File: config.mk
export PLATFORM = ihp-sg13g2
export DESIGN_NAME = sample_playback
export DESIGN_NICKNAME = d
export VERILOG_FILES = /design/src/rtl/sample_playback.sv
export SDC_FILE = /design/constraint.sdc
export NUM_CORES = 1
export LEC_CHECK = 0
export ABC_AREA = 1
export BUFFER_PORTS_ARGS = -buffer_cell sg13g2_buf_2
export CAP_MARGIN = 0
export CORE_MARGIN = 20
export CORE_UTILIZATION = 56
export DETAILED_ROUTE_END_ITERATION = 6
export PLACE_DENSITY = 0.8
export SETUP_SLACK_MARGIN = 0.2
export SLEW_MARGIN = 20
export SYNTH_ARGS = -nofsm -noshare
export SYNTH_HDL_FRONTEND = slang
export SYNTH_SLANG_ARGS = --single-unit
export TNS_END_PERCENT = 1
File: constraint.sdc
create_clock -name clk_i -period 1.3 [get_ports clk_i]
set_clock_uncertainty 0.05 [all_clocks]
set_input_delay 0.26 -clock clk_i [delete_from_list [all_inputs] [get_ports clk_i]]
set_output_delay 0.26 -clock clk_i [all_outputs]
set_load 0.005 [all_outputs]
File: src/rtl/sample_playback.sv
// Two-bank frame store fed by a valid/ready stream, replayed one sample per SAMPLE_PERIOD clocks.
// Malformed frames are discarded with a frame_err pulse; a dry reader raises sticky underrun.
module sample_playback #(
  parameter int unsigned SAMPLE_W      = 16,
  parameter int unsigned FRAME_LEN     = 18,
  parameter int unsigned SAMPLE_PERIOD = 557
) (
  input  logic                clk_i,
  input  logic                rst_i,
  input  logic [SAMPLE_W-1:0] in_data_i,
  input  logic                in_valid_i,
  input  logic                in_last_i,
  output logic                in_ready_o,
  output logic [SAMPLE_W-1:0] out_data_o,
  output logic                out_strobe_o,
  output logic                frame_start_o,
  output logic                frame_err_o,
  output logic                underrun_o,
  input  logic                underrun_clr_i
);

  localparam int unsigned IdxW  = (FRAME_LEN > 1) ? $clog2(FRAME_LEN) : 1;
  localparam int unsigned TickW = (SAMPLE_PERIOD > 1) ? $clog2(SAMPLE_PERIOD) : 1;
  localparam logic [IdxW-1:0]  IdxLast  = IdxW'(FRAME_LEN - 1);
  localparam logic [TickW-1:0] TickLast = TickW'(SAMPLE_PERIOD - 1);

  localparam logic [0:0] WrFill = 1'b0;
  localparam logic [0:0] WrDrop = 1'b1;
  localparam logic [0:0] RdIdle = 1'b0;
  localparam logic [0:0] RdPlay = 1'b1;

  logic [SAMPLE_W-1:0] mem_q [2][FRAME_LEN];

  logic [TickW-1:0]    tick_cnt_q, tick_cnt_d;
  logic [1:0]          bank_full_q, bank_full_d;
  logic                wr_bank_q, wr_bank_d;
  logic                rd_bank_q, rd_bank_d;
  logic [IdxW-1:0]     wr_idx_q, wr_idx_d;
  logic [IdxW-1:0]     rd_idx_q, rd_idx_d;
  logic [0:0]          wr_st_q, wr_st_d;
  logic [0:0]          rd_st_q, rd_st_d;
  logic                in_ready_q, in_ready_d;
  logic [SAMPLE_W-1:0] out_data_q, out_data_d;
  logic                out_strobe_q, out_strobe_d;
  logic                frame_start_q, frame_start_d;
  logic                frame_err_q, frame_err_d;
  logic                underrun_q, underrun_d;

  logic tick, wr_xfer, wr_en, do_out, underrun_set;

  assign tick    = (tick_cnt_q == TickLast);
  assign wr_xfer = in_valid_i & in_ready_q;
  assign wr_en   = wr_xfer & (wr_st_q == WrFill);

  always_comb begin
    tick_cnt_d    = tick ? '0 : tick_cnt_q + 1'b1;
    bank_full_d   = bank_full_q;
    wr_bank_d     = wr_bank_q;
    rd_bank_d     = rd_bank_q;
    wr_idx_d      = wr_idx_q;
    rd_idx_d      = rd_idx_q;
    wr_st_d       = wr_st_q;
    rd_st_d       = rd_st_q;
    out_data_d    = out_data_q;
    out_strobe_d  = 1'b0;
    frame_start_d = 1'b0;
    frame_err_d   = 1'b0;
    do_out        = 1'b0;
    underrun_set  = 1'b0;

    // Reader: rd_idx is always 0 while idle, so entering PLAY starts at sample 0.
    if (tick) begin
      if (bank_full_q[rd_bank_q]) begin
        rd_st_d = RdPlay;
        do_out  = 1'b1;
      end else if (rd_st_q == RdPlay) begin
        underrun_set = 1'b1;
        rd_st_d      = RdIdle;
      end
    end

    if (do_out) begin
      out_data_d    = mem_q[rd_bank_q][rd_idx_q];
      out_strobe_d  = 1'b1;
      frame_start_d = (rd_idx_q == '0);
      if (rd_idx_q == IdxLast) begin
        bank_full_d[rd_bank_q] = 1'b0;
        rd_bank_d              = ~rd_bank_q;
        rd_idx_d               = '0;
      end else begin
        rd_idx_d = rd_idx_q + 1'b1;
      end
    end

    if (wr_xfer) begin
      unique case (wr_st_q)
        WrFill: begin
          if (in_last_i) begin
            wr_idx_d = '0;
            if (wr_idx_q == IdxLast) begin
              bank_full_d[wr_bank_q] = 1'b1;
              wr_bank_d              = ~wr_bank_q;
            end else begin
              frame_err_d = 1'b1;
            end
          end else if (wr_idx_q == IdxLast) begin
            wr_idx_d    = '0;
            frame_err_d = 1'b1;
            wr_st_d     = WrDrop;
          end else begin
            wr_idx_d = wr_idx_q + 1'b1;
          end
        end
        WrDrop: begin
          if (in_last_i) wr_st_d = WrFill;
        end
      endcase
    end

    // Uses the registered full flags so a bank freed this cycle is offered one cycle later.
    in_ready_d = (wr_st_d == WrDrop) | ~bank_full_q[wr_bank_d];
    underrun_d = underrun_set | (underrun_q & ~underrun_clr_i);
  end

  always_ff @(posedge clk_i or posedge rst_i) begin
    if (rst_i) begin
      tick_cnt_q    <= '0;
      bank_full_q   <= '0;
      wr_bank_q     <= 1'b0;
      rd_bank_q     <= 1'b0;
      wr_idx_q      <= '0;
      rd_idx_q      <= '0;
      wr_st_q       <= WrFill;
      rd_st_q       <= RdIdle;
      in_ready_q    <= 1'b0;
      out_data_q    <= '0;
      out_strobe_q  <= 1'b0;
      frame_start_q <= 1'b0;
      frame_err_q   <= 1'b0;
      underrun_q    <= 1'b0;
    end else begin
      tick_cnt_q    <= tick_cnt_d;
      bank_full_q   <= bank_full_d;
      wr_bank_q     <= wr_bank_d;
      rd_bank_q     <= rd_bank_d;
      wr_idx_q      <= wr_idx_d;
      rd_idx_q      <= rd_idx_d;
      wr_st_q       <= wr_st_d;
      rd_st_q       <= rd_st_d;
      in_ready_q    <= in_ready_d;
      out_data_q    <= out_data_d;
      out_strobe_q  <= out_strobe_d;
      frame_start_q <= frame_start_d;
      frame_err_q   <= frame_err_d;
      underrun_q    <= underrun_d;
    end
  end

  // Sample storage needs no reset: the full flags gate every read.
  always_ff @(posedge clk_i) begin
    if (wr_en) mem_q[wr_bank_q][wr_idx_q] <= in_data_i;
  end

  assign in_ready_o    = in_ready_q;
  assign out_data_o    = out_data_q;
  assign out_strobe_o  = out_strobe_q;
  assign frame_start_o = frame_start_q;
  assign frame_err_o   = frame_err_q;
  assign underrun_o    = underrun_q;

endmodule

==> metrics.csv, run 1 <==
stage,metric,value,unit
critical_path,Worst EP arrival,1.73,ns
yosys,register area share after synthesis,56.8,%
clock_tree,Clock Latency Late Sink,0.33,ns
finish,design area,69700,um2
sta,Worst Tran Pin Value,0.508,ns
run,MaxCap Viol Count,0,
critical_path,Worst setup SP type,flip-flop,
sta,Final Hold Viols,0,
yosys,Mapped Area,53700,um2
place,# port buffers,41,
place,routability cong.,0.532,
power,switching part of the total,17.0,%
critical_path,critical path class,flip-flop to flip-flop,
finish,Layout Area Growth over Synthesis,29.8,%
yosys,Netlist cell types,29,
yosys,synth top area cells,"dfrbpq_1 (57%), nand2_1 (12%), o21ai_1 (10%)",
finish,share of cells above drive strength 1,18.8,%
place,Post-DP Area,62800,um2
die,die footprint,122000,um2
critical_path,WP data required,1.45,ns
finish,"most common cell after layout, fill and taps aside",nand2_1,
die,Core Area,94600,um2
min_path,Hold WC Path Type,input port to flip-flop,
power,Clock power frac,34.3,%
route,routed vias,26900,
finish,# fillers,3674,
yosys,post-synth top area share,56.8,%
sta,Min Hold Slack,0.101,ns
finish,utilization after layout,73.7,%
clock_tree,CTS tree,done,
die,# Taps,0,
run_status,failing checks,"max-fanout violations, negative setup slack",
power,leakage,2.18,uW
global_route,grt ovf,0,
route,WL Metal4,11.2,mm
sta,worst setup margin,-0.281,ns
sta,Tmin final,1.58,ns
sta,"Slew Viols, Final",0,
finish,most frequent cells in the layout,"nand2_1 (801), dfrbpq_1 (617), o21ai_1 (591)",
finish,diode count,0,
power,Gate power share,6.2,%
sta,fin crit share,122,%
route,WL per Instance,30.4,um
power,VDD IR max,26.8,mV
yosys,Syn Inst Count,3249,
die,io pins,42,
die,num rows,81,
power,switching power,8230,uW
clock_tree,clock slew seen by the registers of the worst setup and hold paths,0.03,ns
clock_tree,CTS Sinks,623,
run_status,status,"complete, but fails checks",
critical_path,CP max FO,8,
critical_path,Crit. End Element,flip-flop,
global_route,initial antenna violation count,0,
die,die width,350,um
finish,multi-input logic area,19300,um2
die,initial core utilization,56.8,%
power,P_int,40100,uW
finish,final net count,4320,
route,Metal3 wire len,56.4,mm
sta,Final setup violation count,183,
power,power per cell area,693,nW/um2
sta,Max Clk Rate,0.633,GHz
yosys,Synth area leader,dfrbpq_1,
power,total chip power,48400,uW
global_route,number of global-route vias before repair,25600,
route,"antenna viol nets, final",0,
power,sequential share of power,59.5,%
route,WL Metal2,62.9,mm
sta,Relative slew margins,79.8,%
sta,RSZ-0062 raised after global routing,yes,
yosys,synth warn,1,
yosys,Syn Area/Cell,16.5,um2
route,Post-Route WL,131,mm
sta,max-fanout violation count,1,
route,Post-route DRC,0,
place,DP HPWL,93.0,mm
route,vias per cell,6.26,
global_route,first-pass GRT wire length,190,mm
global_route,Total Routing Usage GR,13.4,%
finish,FF/Latch Area,30500,um2
route,first drt pass iteration count,5,
clock_tree,depth of the CTS H-tree,4,
yosys,"Primary FF master, synth",dfrbpq_1,
clock_tree,clock tree buffer depth,3,
clock_tree,cts bufs inserted,95,
route,starting DRC count in detailed routing,2356,
global_route,largest net degree at the start of global routing,17,
yosys,Synth Register Bits,623,
place,setup slack after placement,-0.361,ns
die,Die H,350,um
clock_tree,clock root cell,buf_16,
[worst paths after layout]
check | cells past startpoint | slack (ns) | to | start
max | 14 | -0.28 | out_data_o[5] | rd_idx_q[0]
min | 3 | 0.10 | underrun_o | underrun_clr_i
min in group asynchronous | 2 | 0.18 | wr_idx_q[1] | rst_i
max reg2reg | 14 | -0.28 | out_data_o[5] | rd_idx_q[0]
min reg2reg | 2 | 0.23 | mem_q[1][25] | mem_q[1][25]
max in group asynchronous | 3 | 0.65 | wr_idx_q[3] | rst_i
[registers in the layout, indices dropped and copies added, names as in the netlist, 2 cells and up]
register / flops
out_data_o: 16
bank_full_q: 2
rd_idx_q: 5
wr_idx_q: 5
mem_q: 576
tick_cnt_q: 10
[worst max-delay path: stages, from the launching register on]
cell      delay (ns)
dfrbpq_2        0.24
inv_4           0.04
nor2_2          0.10
buf_2           0.11
buf_8           0.08
buf_4           0.11
nand2_1         0.06
nor2b_1         0.08
nand2_1         0.04
nand3_1         0.14
nand2_2         0.08
nand2_2         0.07
nand2_1         0.06
nand2_1         0.10
a21oi_2         0.10
[area by class of cell]
class / count / share of cell area, %
Tie cell: 576 / 5.99
Sequential cell: 623 / 43.8
Timing Repair Buffer: 701 / 15.4
Inverter: 79 / 0.718
Multi-Input combinational cell: 2223 / 27.7
Clock buffer: 97 / 6.31
Clock inverter: 1 / 0.00781
[stage by stage]
stage                     std cells  setup TNS [ns]
final                          4300           -9.04
after global routing           4300          -39.53
after CTS                      4292           -5.46
after detailed placement       4186          -57.16
after global placement         4184          -43.99
after floorplan                3824               0
[Yosys cell counts, types with 11 or more instances]
cell / number
nor2b_1: 67
o21ai_1: 591
nand2b_1: 59
buf_8: 42
buf_1: 84
buf_2: 94
nand4_1: 21
dfrbpq_1: 623
a22oi_1: 111
nor3_1: 32
buf_4: 101
nor2_2: 11
nor2_1: 132
nand3_1: 141
a21oi_1: 150
inv_1: 62
nand2_1: 878
[kinds of logic (layout without fill, tap and decap cells)]
kind of cell	after synthesis	after routing	share of synthesized area (%)
AND/OR/NAND/NOR	1361	1361	19.8
AO/OA/AOI/OAI	854	854	14.8
flip-flops	623	623	56.8
buffers and inverters	402	878	8.38
XOR/XNOR	8	8	0.216
other	1	576	0.0135
[power groups by stage]
stage | Sequential (uW) | Clock, uW | Combinational [uW]
after floorplan | 28700 | 0 | 1800
after global placement | 28900 | 0 | 2470
after detailed placement | 28900 | 0 | 2570
after CTS | 28700 | 16500 | 2720
after global routing | 28900 | 17200 | 3250
final | 28800 | 16600 | 2980
[repair_timing]
action,4_1_cts,5_1_grt
pin swaps,87,77
gates cloned,0,0
hold buffers,0,0
endpoints found under the setup margin,607,613
hold endpoints to repair,0,0
resized for setup,219,113
setup buffers,8,8
[routing by layer]
layer / global-route usage (%) / vias up / share of wire, %
Metal4: 1.05 / 34 / 8.6
Metal5: 0.114 / - / 0.31
Metal1: - / 12800 / -
Metal3: 20.9 / 1449 / 43
Metal2: 32.7 / 12600 / 48
No activity file was read; power rests on OpenSTA's default activity.
==> run 2: changes to the inputs <==
CORE_UTILIZATION = 62   (was 56)
PLACE_DENSITY = 0.84   (was 0.8)
clock period = 1.8 ns   (was 1.3 ns; I/O delays follow)
==> run 2 against run 1 <==
  * The run ends with max-fanout violations unresolved
  * Core utilization up 0.93 points
  * Combinational power down 31%
  * Largest power group unchanged
  * Maximum frequency down 6.2%
  * Via count down 2.6%
  * Cell area down 8.5%
  * Total power down 28%
  * Wire length down 6.4%
  * Critical path type unchanged
  * Global-route usage up 0.54 points
  * Die area down 8.6%
  * Register-to-register slack better by 0.40 ns
  * Setup slack better by 0.40 ns
  * Clock-buffer cell count unchanged
==> metrics.csv, run 2 (same netlist as run 1, synthesis figures left out) <==
stage,metric,value,unit,change
critical_path,critical path class,flip-flop to flip-flop,,
finish,max reg flops,576,,unchanged
finish,"most common cell after layout, fill and taps aside",nand2_1,,
route,WL per Instance,29.4,um,-3.4%
finish,design area,63800,um2,-8.5%
sta,Worst Tran Pin Value,0.553,ns,+0.0457 ns
global_route,number of global-route vias before repair,24700,,-3.7%
run_status,status,"complete, but fails checks",,
finish,final net count,4183,,-3.2%
finish,Biggest register,mem_q,,
clock_tree,CTS Sinks,623,,unchanged
finish,utilization after layout,74.6,%,+0.93 points
sta,max-fanout violation count,1,,unchanged
route,vias per cell,6.30,,+0.61%
route,Post-Route WL,122,mm,-6.4%
place,Post-DP Area,58900,um2,-6.2%
sta,fin crit share,93.6,%,-28 points
global_route,grt ovf,0,,unchanged
min_path,Hold WC Path Type,input port to flip-flop,,
place,setup slack after placement,-0.108,ns,+0.252 ns
global_route,initial antenna violation count,0,,unchanged
global_route,gr busiest metal,Metal2,,
die,initial core utilization,62.8,%,+6.1 points
die,num rows,77,,-4.9%
clock_tree,CTS tree,done,,
critical_path,WP data required,1.95,ns,+0.50 ns
global_route,largest net degree at the start of global routing,17,,unchanged
route,first drt pass iteration count,5,,unchanged
sta,worst setup margin,0.115,ns,+0.395 ns
die,Core Area,85500,um2,-9.7%
power,leakage,1.79,uW,-18%
critical_path,Worst EP arrival,1.84,ns,+0.11 ns
die,die footprint,112000,um2,-8.6%
sta,Tmin final,1.69,ns,+0.105 ns
sta,"Slew Viols, Final",0,,unchanged
global_route,GRT Metal2 Usage,33.9,%,+1.2 points
finish,FF/Latch Area,30500,um2,about the same
route,starting DRC count in detailed routing,2013,,-15%
die,# Taps,0,,unchanged
critical_path,CP max FO,7,,-1
route,WL Metal4,10.9,mm,-2.5%
critical_path,Crit. End Element,flip-flop,,
run,MaxCap Viol Count,0,,unchanged
sta,Final setup violation count,0,,-100%
sta,Min Hold Slack,0.187,ns,+0.0857 ns
run_status,failing checks,max-fanout violations,,
clock_tree,Clock Latency Late Sink,0.33,ns,about the same
sta,RSZ-0062 raised after global routing,yes,,
power,VDD IR max,13.3,mV,-50%
clock_tree,clock root cell,buf_16,,
route,Post-route DRC,0,,unchanged
finish,Layout Area Growth over Synthesis,18.7,%,
die,Die H,334,um,-4.4%
clock_tree,clock tree buffer depth,3,,unchanged
route,routed vias,26200,,-2.6%
sta,Final Hold Viols,0,,unchanged
route,WL Metal2,57.2,mm,-9.0%
die,io pins,42,,unchanged
clock_tree,clock slew seen by the registers of the worst setup and hold paths,0.03,ns,about the same
global_route,Metal4 Use GR,0.888,%,-0.16 points
place,placed cell count,4051,,-3.2%
sta,Relative slew margins,77.9,%,-1.8 points
route,"antenna viol nets, final",0,,unchanged
place,# port buffers,41,,unchanged
finish,Post-Layout Cell Count,4163,,-3.2%
finish,share of cells above drive strength 1,9.75,%,-9.1 points
power,power per cell area,545,nW/um2,-21%
place,DP HPWL,91.2,mm,-1.9%
route,Metal3 wire len,53.6,mm,-4.9%
critical_path,Worst setup SP type,flip-flop,,
finish,most frequent cells in the layout,"nand2_1 (869), dfrbpq_1 (620), o21ai_1 (591)",,
finish,diode count,0,,unchanged
sta,Max Clk Rate,0.593,GHz,-6.2%
clock_tree,depth of the CTS H-tree,4,,unchanged
global_route,first-pass GRT wire length,182,mm,-4.6%
global_route,Metal3 Use GR,22.0,%,+1.1 points
clock_tree,cts bufs inserted,95,,unchanged
finish,multi-input logic area,18800,um2,-2.7%
global_route,Total Routing Usage GR,13.9,%,+0.54 points
die,die width,334,um,-4.4%
finish,# fillers,3551,,-3.3%
place,routability cong.,0.512,,-3.8%
-- run 2: changes by cell type in the layout (fill, tap and decap cells not counted), moves of 15 or more --
cell / delta
nor2_1: +25
nand2_2: -68
nand2_1: +68
buf_4: -68
buf_8: -152
buf_16: -37
buf_2: -15
nor2_2: -25
buf_1: +135
-- run 2: final cells by class --
class,instances,area share [%]
Clock buffer,97,6.90
Multi-Input combinational cell,2223,29.5
Clock inverter,1,0.00853
Sequential cell,623,47.9
Inverter,79,0.776
Timing Repair Buffer,564,8.41
Tie cell,576,6.55
-- run 2: where the power goes --
part           internal, uW  switching, uW  total, uW
combinational           708           1340       2050
sequential            20300            430      20800
clock                  7830           4100      11900
-- run 2: path summary, 6_finish.rpt --
kind / from / end / slack (ns) / cells past startpoint
max: rd_idx_q[1] / out_data_o[1] / 0.11 / 11
min: in_last_i / bank_full_q[0] / 0.19 / 3
max reg2reg: rd_idx_q[1] / out_data_o[1] / 0.11 / 11
min reg2reg: tick_cnt_q[0] / tick_cnt_q[0] / 0.23 / 1
max in group asynchronous: rst_i / out_data_o[6] / 0.89 / 4
min in group asynchronous: rst_i / out_data_o[0] / 0.34 / 2
-- run 2: metrics by stage --
step                      power [uW]  setup TNS, ns
after global placement         22700        -0.0649
after detailed placement       22800         -0.168
final                          34700              0
after CTS                      34600              0
after floorplan                22000              0
after global routing           35400              0
-- run 2: what timing repair did --
item | CTS | global route
setup endpoints to repair | 20 | 257
setup buffers | 5 | 9
pin swaps | 3 | 13
gates resized for setup | 38 | 51
endpoints found under the hold margin | 0 | 0
hold buffers | 0 | 0
-- run 2: critical path: stages (launching register included) --
cell and delay, ns:
dfrbpq_2 0.22, inv_4 0.06, nor2_2 0.07, buf_8 0.09, buf_2 0.12, buf_1 0.14, nand2_1 0.05, nand4_1 0.18
o21ai_1 0.25, nand2_1 0.18, nand2_1 0.07, nand2_1 0.05
-- run 2: metal layers --
layer	up-vias	part of all wire (%)
Metal4	42	8.9
Metal1	12500	-
Metal3	1527	44
Metal5	-	0.57
Metal2	12100	47
==> run 3: changes to the inputs <==
PLACE_DENSITY = 0.93   (was 0.84)
==> run 3 against run 2 <==
  * Largest power group unchanged
  * Via count up 25%
  * Maximum frequency down 10%
  * Worst hold slack worse by 0.0091 ns
  * Critical path depth up 5
  * The flow finishes with violations (max-fanout violations, negative setup slack)
  * Setup slack worse by 0.19 ns
==> metrics.csv, run 3 (same netlist as run 1, synthesis figures left out) <==
stage,metric,value,unit,change
run_status,status,"complete, but fails checks",,
run_status,failing checks,"max-fanout violations, negative setup slack",,
run,MaxCap Viol Count,0,,unchanged
finish,final net count,4217,,+0.81%
power,leakage,1.92,uW,+6.9%
clock_tree,Clock Latency Late Sink,0.34,ns,about the same
critical_path,worst reg-to-reg path cell count,16,,+5
global_route,largest net degree at the start of global routing,17,,unchanged
critical_path,WP data required,1.95,ns,about the same
finish,Post-Layout Cell Count,4197,,+0.82%
power,power per cell area,555,nW/um2,+1.9%
critical_path,"delay-heaviest family, CP",simple AND/OR/NAND/NOR gates,,
global_route,grt ovf,0,,unchanged
finish,Biggest register,mem_q,,
route,WL per Instance,42.6,um,+45%
power,switching power,6940,uW,+18%
sta,worst setup margin,-0.0720,ns,-0.187 ns
sta,Min Hold Slack,0.178,ns,-0.00907 ns
die,Die H,334,um,unchanged
sta,Tmin final,1.87,ns,+0.187 ns
critical_path,Worst EP arrival,2.02,ns,+0.18 ns
route,Post-route DRC,0,,unchanged
min_path,Hold WC Path Type,input port to flip-flop,,
critical_path,max incr delay on CP,0.25,ns,about the same
place,DP HPWL,94.0,mm,+3.0%
clock_tree,clock root cell,buf_16,,
critical_path,reg-to-reg setup timing slack,-0.07,ns,-0.19 ns
critical_path,"Buf+Inv Stages, Crit Path",5,,+1
finish,most frequent cells in the layout,"nand2_1 (834), dfrbpq_1 (619), o21ai_1 (591)",,
sta,max-fanout violation count,1,,unchanged
critical_path,Crit. End Element,flip-flop,,
global_route,Total Routing Usage GR,17.8,%,+3.9 points
die,# Taps,0,,unchanged
power,sequential share of power,58.3,%,-1.5 points
critical_path,CP max FO,8,,+1
place,placed cell count,4070,,+0.47%
sta,fin crit share,104,%,+10 points
critical_path,Worst R2R End,out_data_o[15],,
critical_path,Worst setup SP type,flip-flop,,
clock_tree,cts bufs inserted,95,,unchanged
route,Post-Route WL,179,mm,+46%
finish,utilization after layout,75.6,%,+0.95 points
min_path,critical hold path startpoint,underrun_clr_i,,
die,io pins,42,,unchanged
die,die footprint,112000,um2,unchanged
sta,Final setup violation count,9,,+9
place,# port buffers,41,,unchanged
critical_path,critical path cell sequence,buf_8 > inv_8 > nor2_2 > buf_8 > buf_16 > buf_4 > nand2_1 > nand2_1 > nor2_1 > nand2_1 > nand2_1 > nor2_1 > nor2_1 > nand2_2 > nand2_2 > a21oi_2,,
sta,RSZ-0062 raised after global routing,yes,,
place,Post-DP Area,59200,um2,+0.41%
clock_tree,clock slew seen by the registers of the worst setup and hold paths,0.03,ns,about the same
finish,share of cells above drive strength 1,11.6,%,+1.9 points
route,starting DRC count in detailed routing,5091,,+150%
sta,setup TNS,-0.264,ns,-0.264 ns
sta,Final Hold Viols,0,,unchanged
global_route,initial antenna violation count,0,,unchanged
die,initial core utilization,62.8,%,unchanged
clock_tree,CTS tree,done,,
global_route,first-pass GRT wire length,228,mm,+25%
place,routability cong.,0.544,,+6.1%
power,Gate power share,7.1,%,+1.2 points
global_route,number of global-route vias before repair,28400,,+15%
route,vias per cell,7.78,,+24%
sta,"Slew Viols, Final",0,,unchanged
finish,design area,64600,um2,+1.3%
min_path,hold depth,3,,unchanged
critical_path,CP max-delay cell,dfrbpq_2,,
die,num rows,77,,unchanged
sta,Relative slew margins,75.2,%,-2.7 points
route,routed vias,32600,,+25%
power,P_int,28900,uW,+0.12%
critical_path,Worst Setup SP,rd_idx_q[1],,
die,Core Area,85500,um2,unchanged
critical_path,Reg2Reg Launch Point,rd_idx_q[1],,
clock_tree,CTS Sinks,623,,unchanged
sta,Worst Tran Pin Value,0.622,ns,+0.0687 ns
finish,Layout Area Growth over Synthesis,20.3,%,
route,first drt pass iteration count,6,,+1
sta,Max Clk Rate,0.534,GHz,-10%
finish,max reg flops,576,,unchanged
clock_tree,depth of the CTS H-tree,4,,unchanged
clock_tree,clock tree buffer depth,3,,unchanged
die,die width,334,um,unchanged
finish,diode count,0,,unchanged
route,"antenna viol nets, final",0,,unchanged
power,Clock power frac,34.5,%,+0.2 points
power,VDD IR max,24.4,mV,+84%
finish,"most common cell after layout, fill and taps aside",nand2_1,,
critical_path,critical path class,flip-flop to flip-flop,,
critical_path,cell repeated most along the worst path,nand2_1,,
power,switching part of the total,19.4,%,+2.4 points
min_path,WHS Endpoint,underrun_o,,
## run 3: timing repair
action / CTS / global route
setup endpoints to repair: 304 / 562
setup buffers: 8 / 21
pin swaps: 15 / 30
hold buffers: 0 / 0
resized for setup: 94 / 85
## run 3: stage by stage
| step | power, uW | setup WS [ns] |
|---|---|---|
| after global placement | 22700 | 0.0263 |
| after detailed placement | 22800 | -0.183 |
| final | 35800 | -0.0720 |
| after global routing | 36100 | -0.108 |
| after floorplan | 22000 | 0.361 |
| after CTS | 35000 | 0.153 |
## run 3: area by class of cell
| type | instances | area [um2] |
|---|---|---|
| inverter | 79 | 499 |
| clock buffer | 97 | 4400 |
| timing repair buffer | 598 | 5910 |
| clock inverter | 1 | 5.44 |
| fill | 2700 | 20900 |
| sequential | 623 | 30500 |
| multi-input combinational | 2223 | 19100 |
| tie | 576 | 4180 |
## run 3: worst min-delay path, stage by stage
cell and delay (ns):
buf_2 0.05, nand2b_1 0.07, o21ai_1 0.04
## run 3: how the worst max path moves through the flow
stage | cells past startpoint | slack, ns | to
finish | 16 | -0.07 | out_data_o[15]
global route | 10 | -0.11 | mem_q[0][37]
global placement | 10 | 0.03 | out_data_o[2]
CTS | 14 | 0.15 | out_data_o[3]
detailed placement | 15 | -0.18 | out_data_o[6]
floorplan | 1 | 0.36 | bank_full_q[0]
## run 3: power groups by stage
stage	Sequential, uW	Combinational, uW	Clock, uW
6_report	20900	2560	12400
5_1_grt	20900	2640	12600
4_1_cts	20800	2160	12000
3_5_place_dp	20900	1930	0
3_3_place_gp	20900	1830	0
2_1_floorplan	20700	1300	0
## run 3: metal layers
| layer | track usage (%) | part of all wire (%) | vias to the layer above | wire length, um |
|---|---|---|---|---|
| Metal1 | - | - | 12600 | - |
| Metal2 | 42.3 | 38 | 14800 | 67900 |
| Metal3 | 24.1 | 36 | 4703 | 64300 |
| Metal4 | 6.91 | 24 | 516 | 43100 |
| Metal5 | 0.454 | 2.0 | - | 3550 |
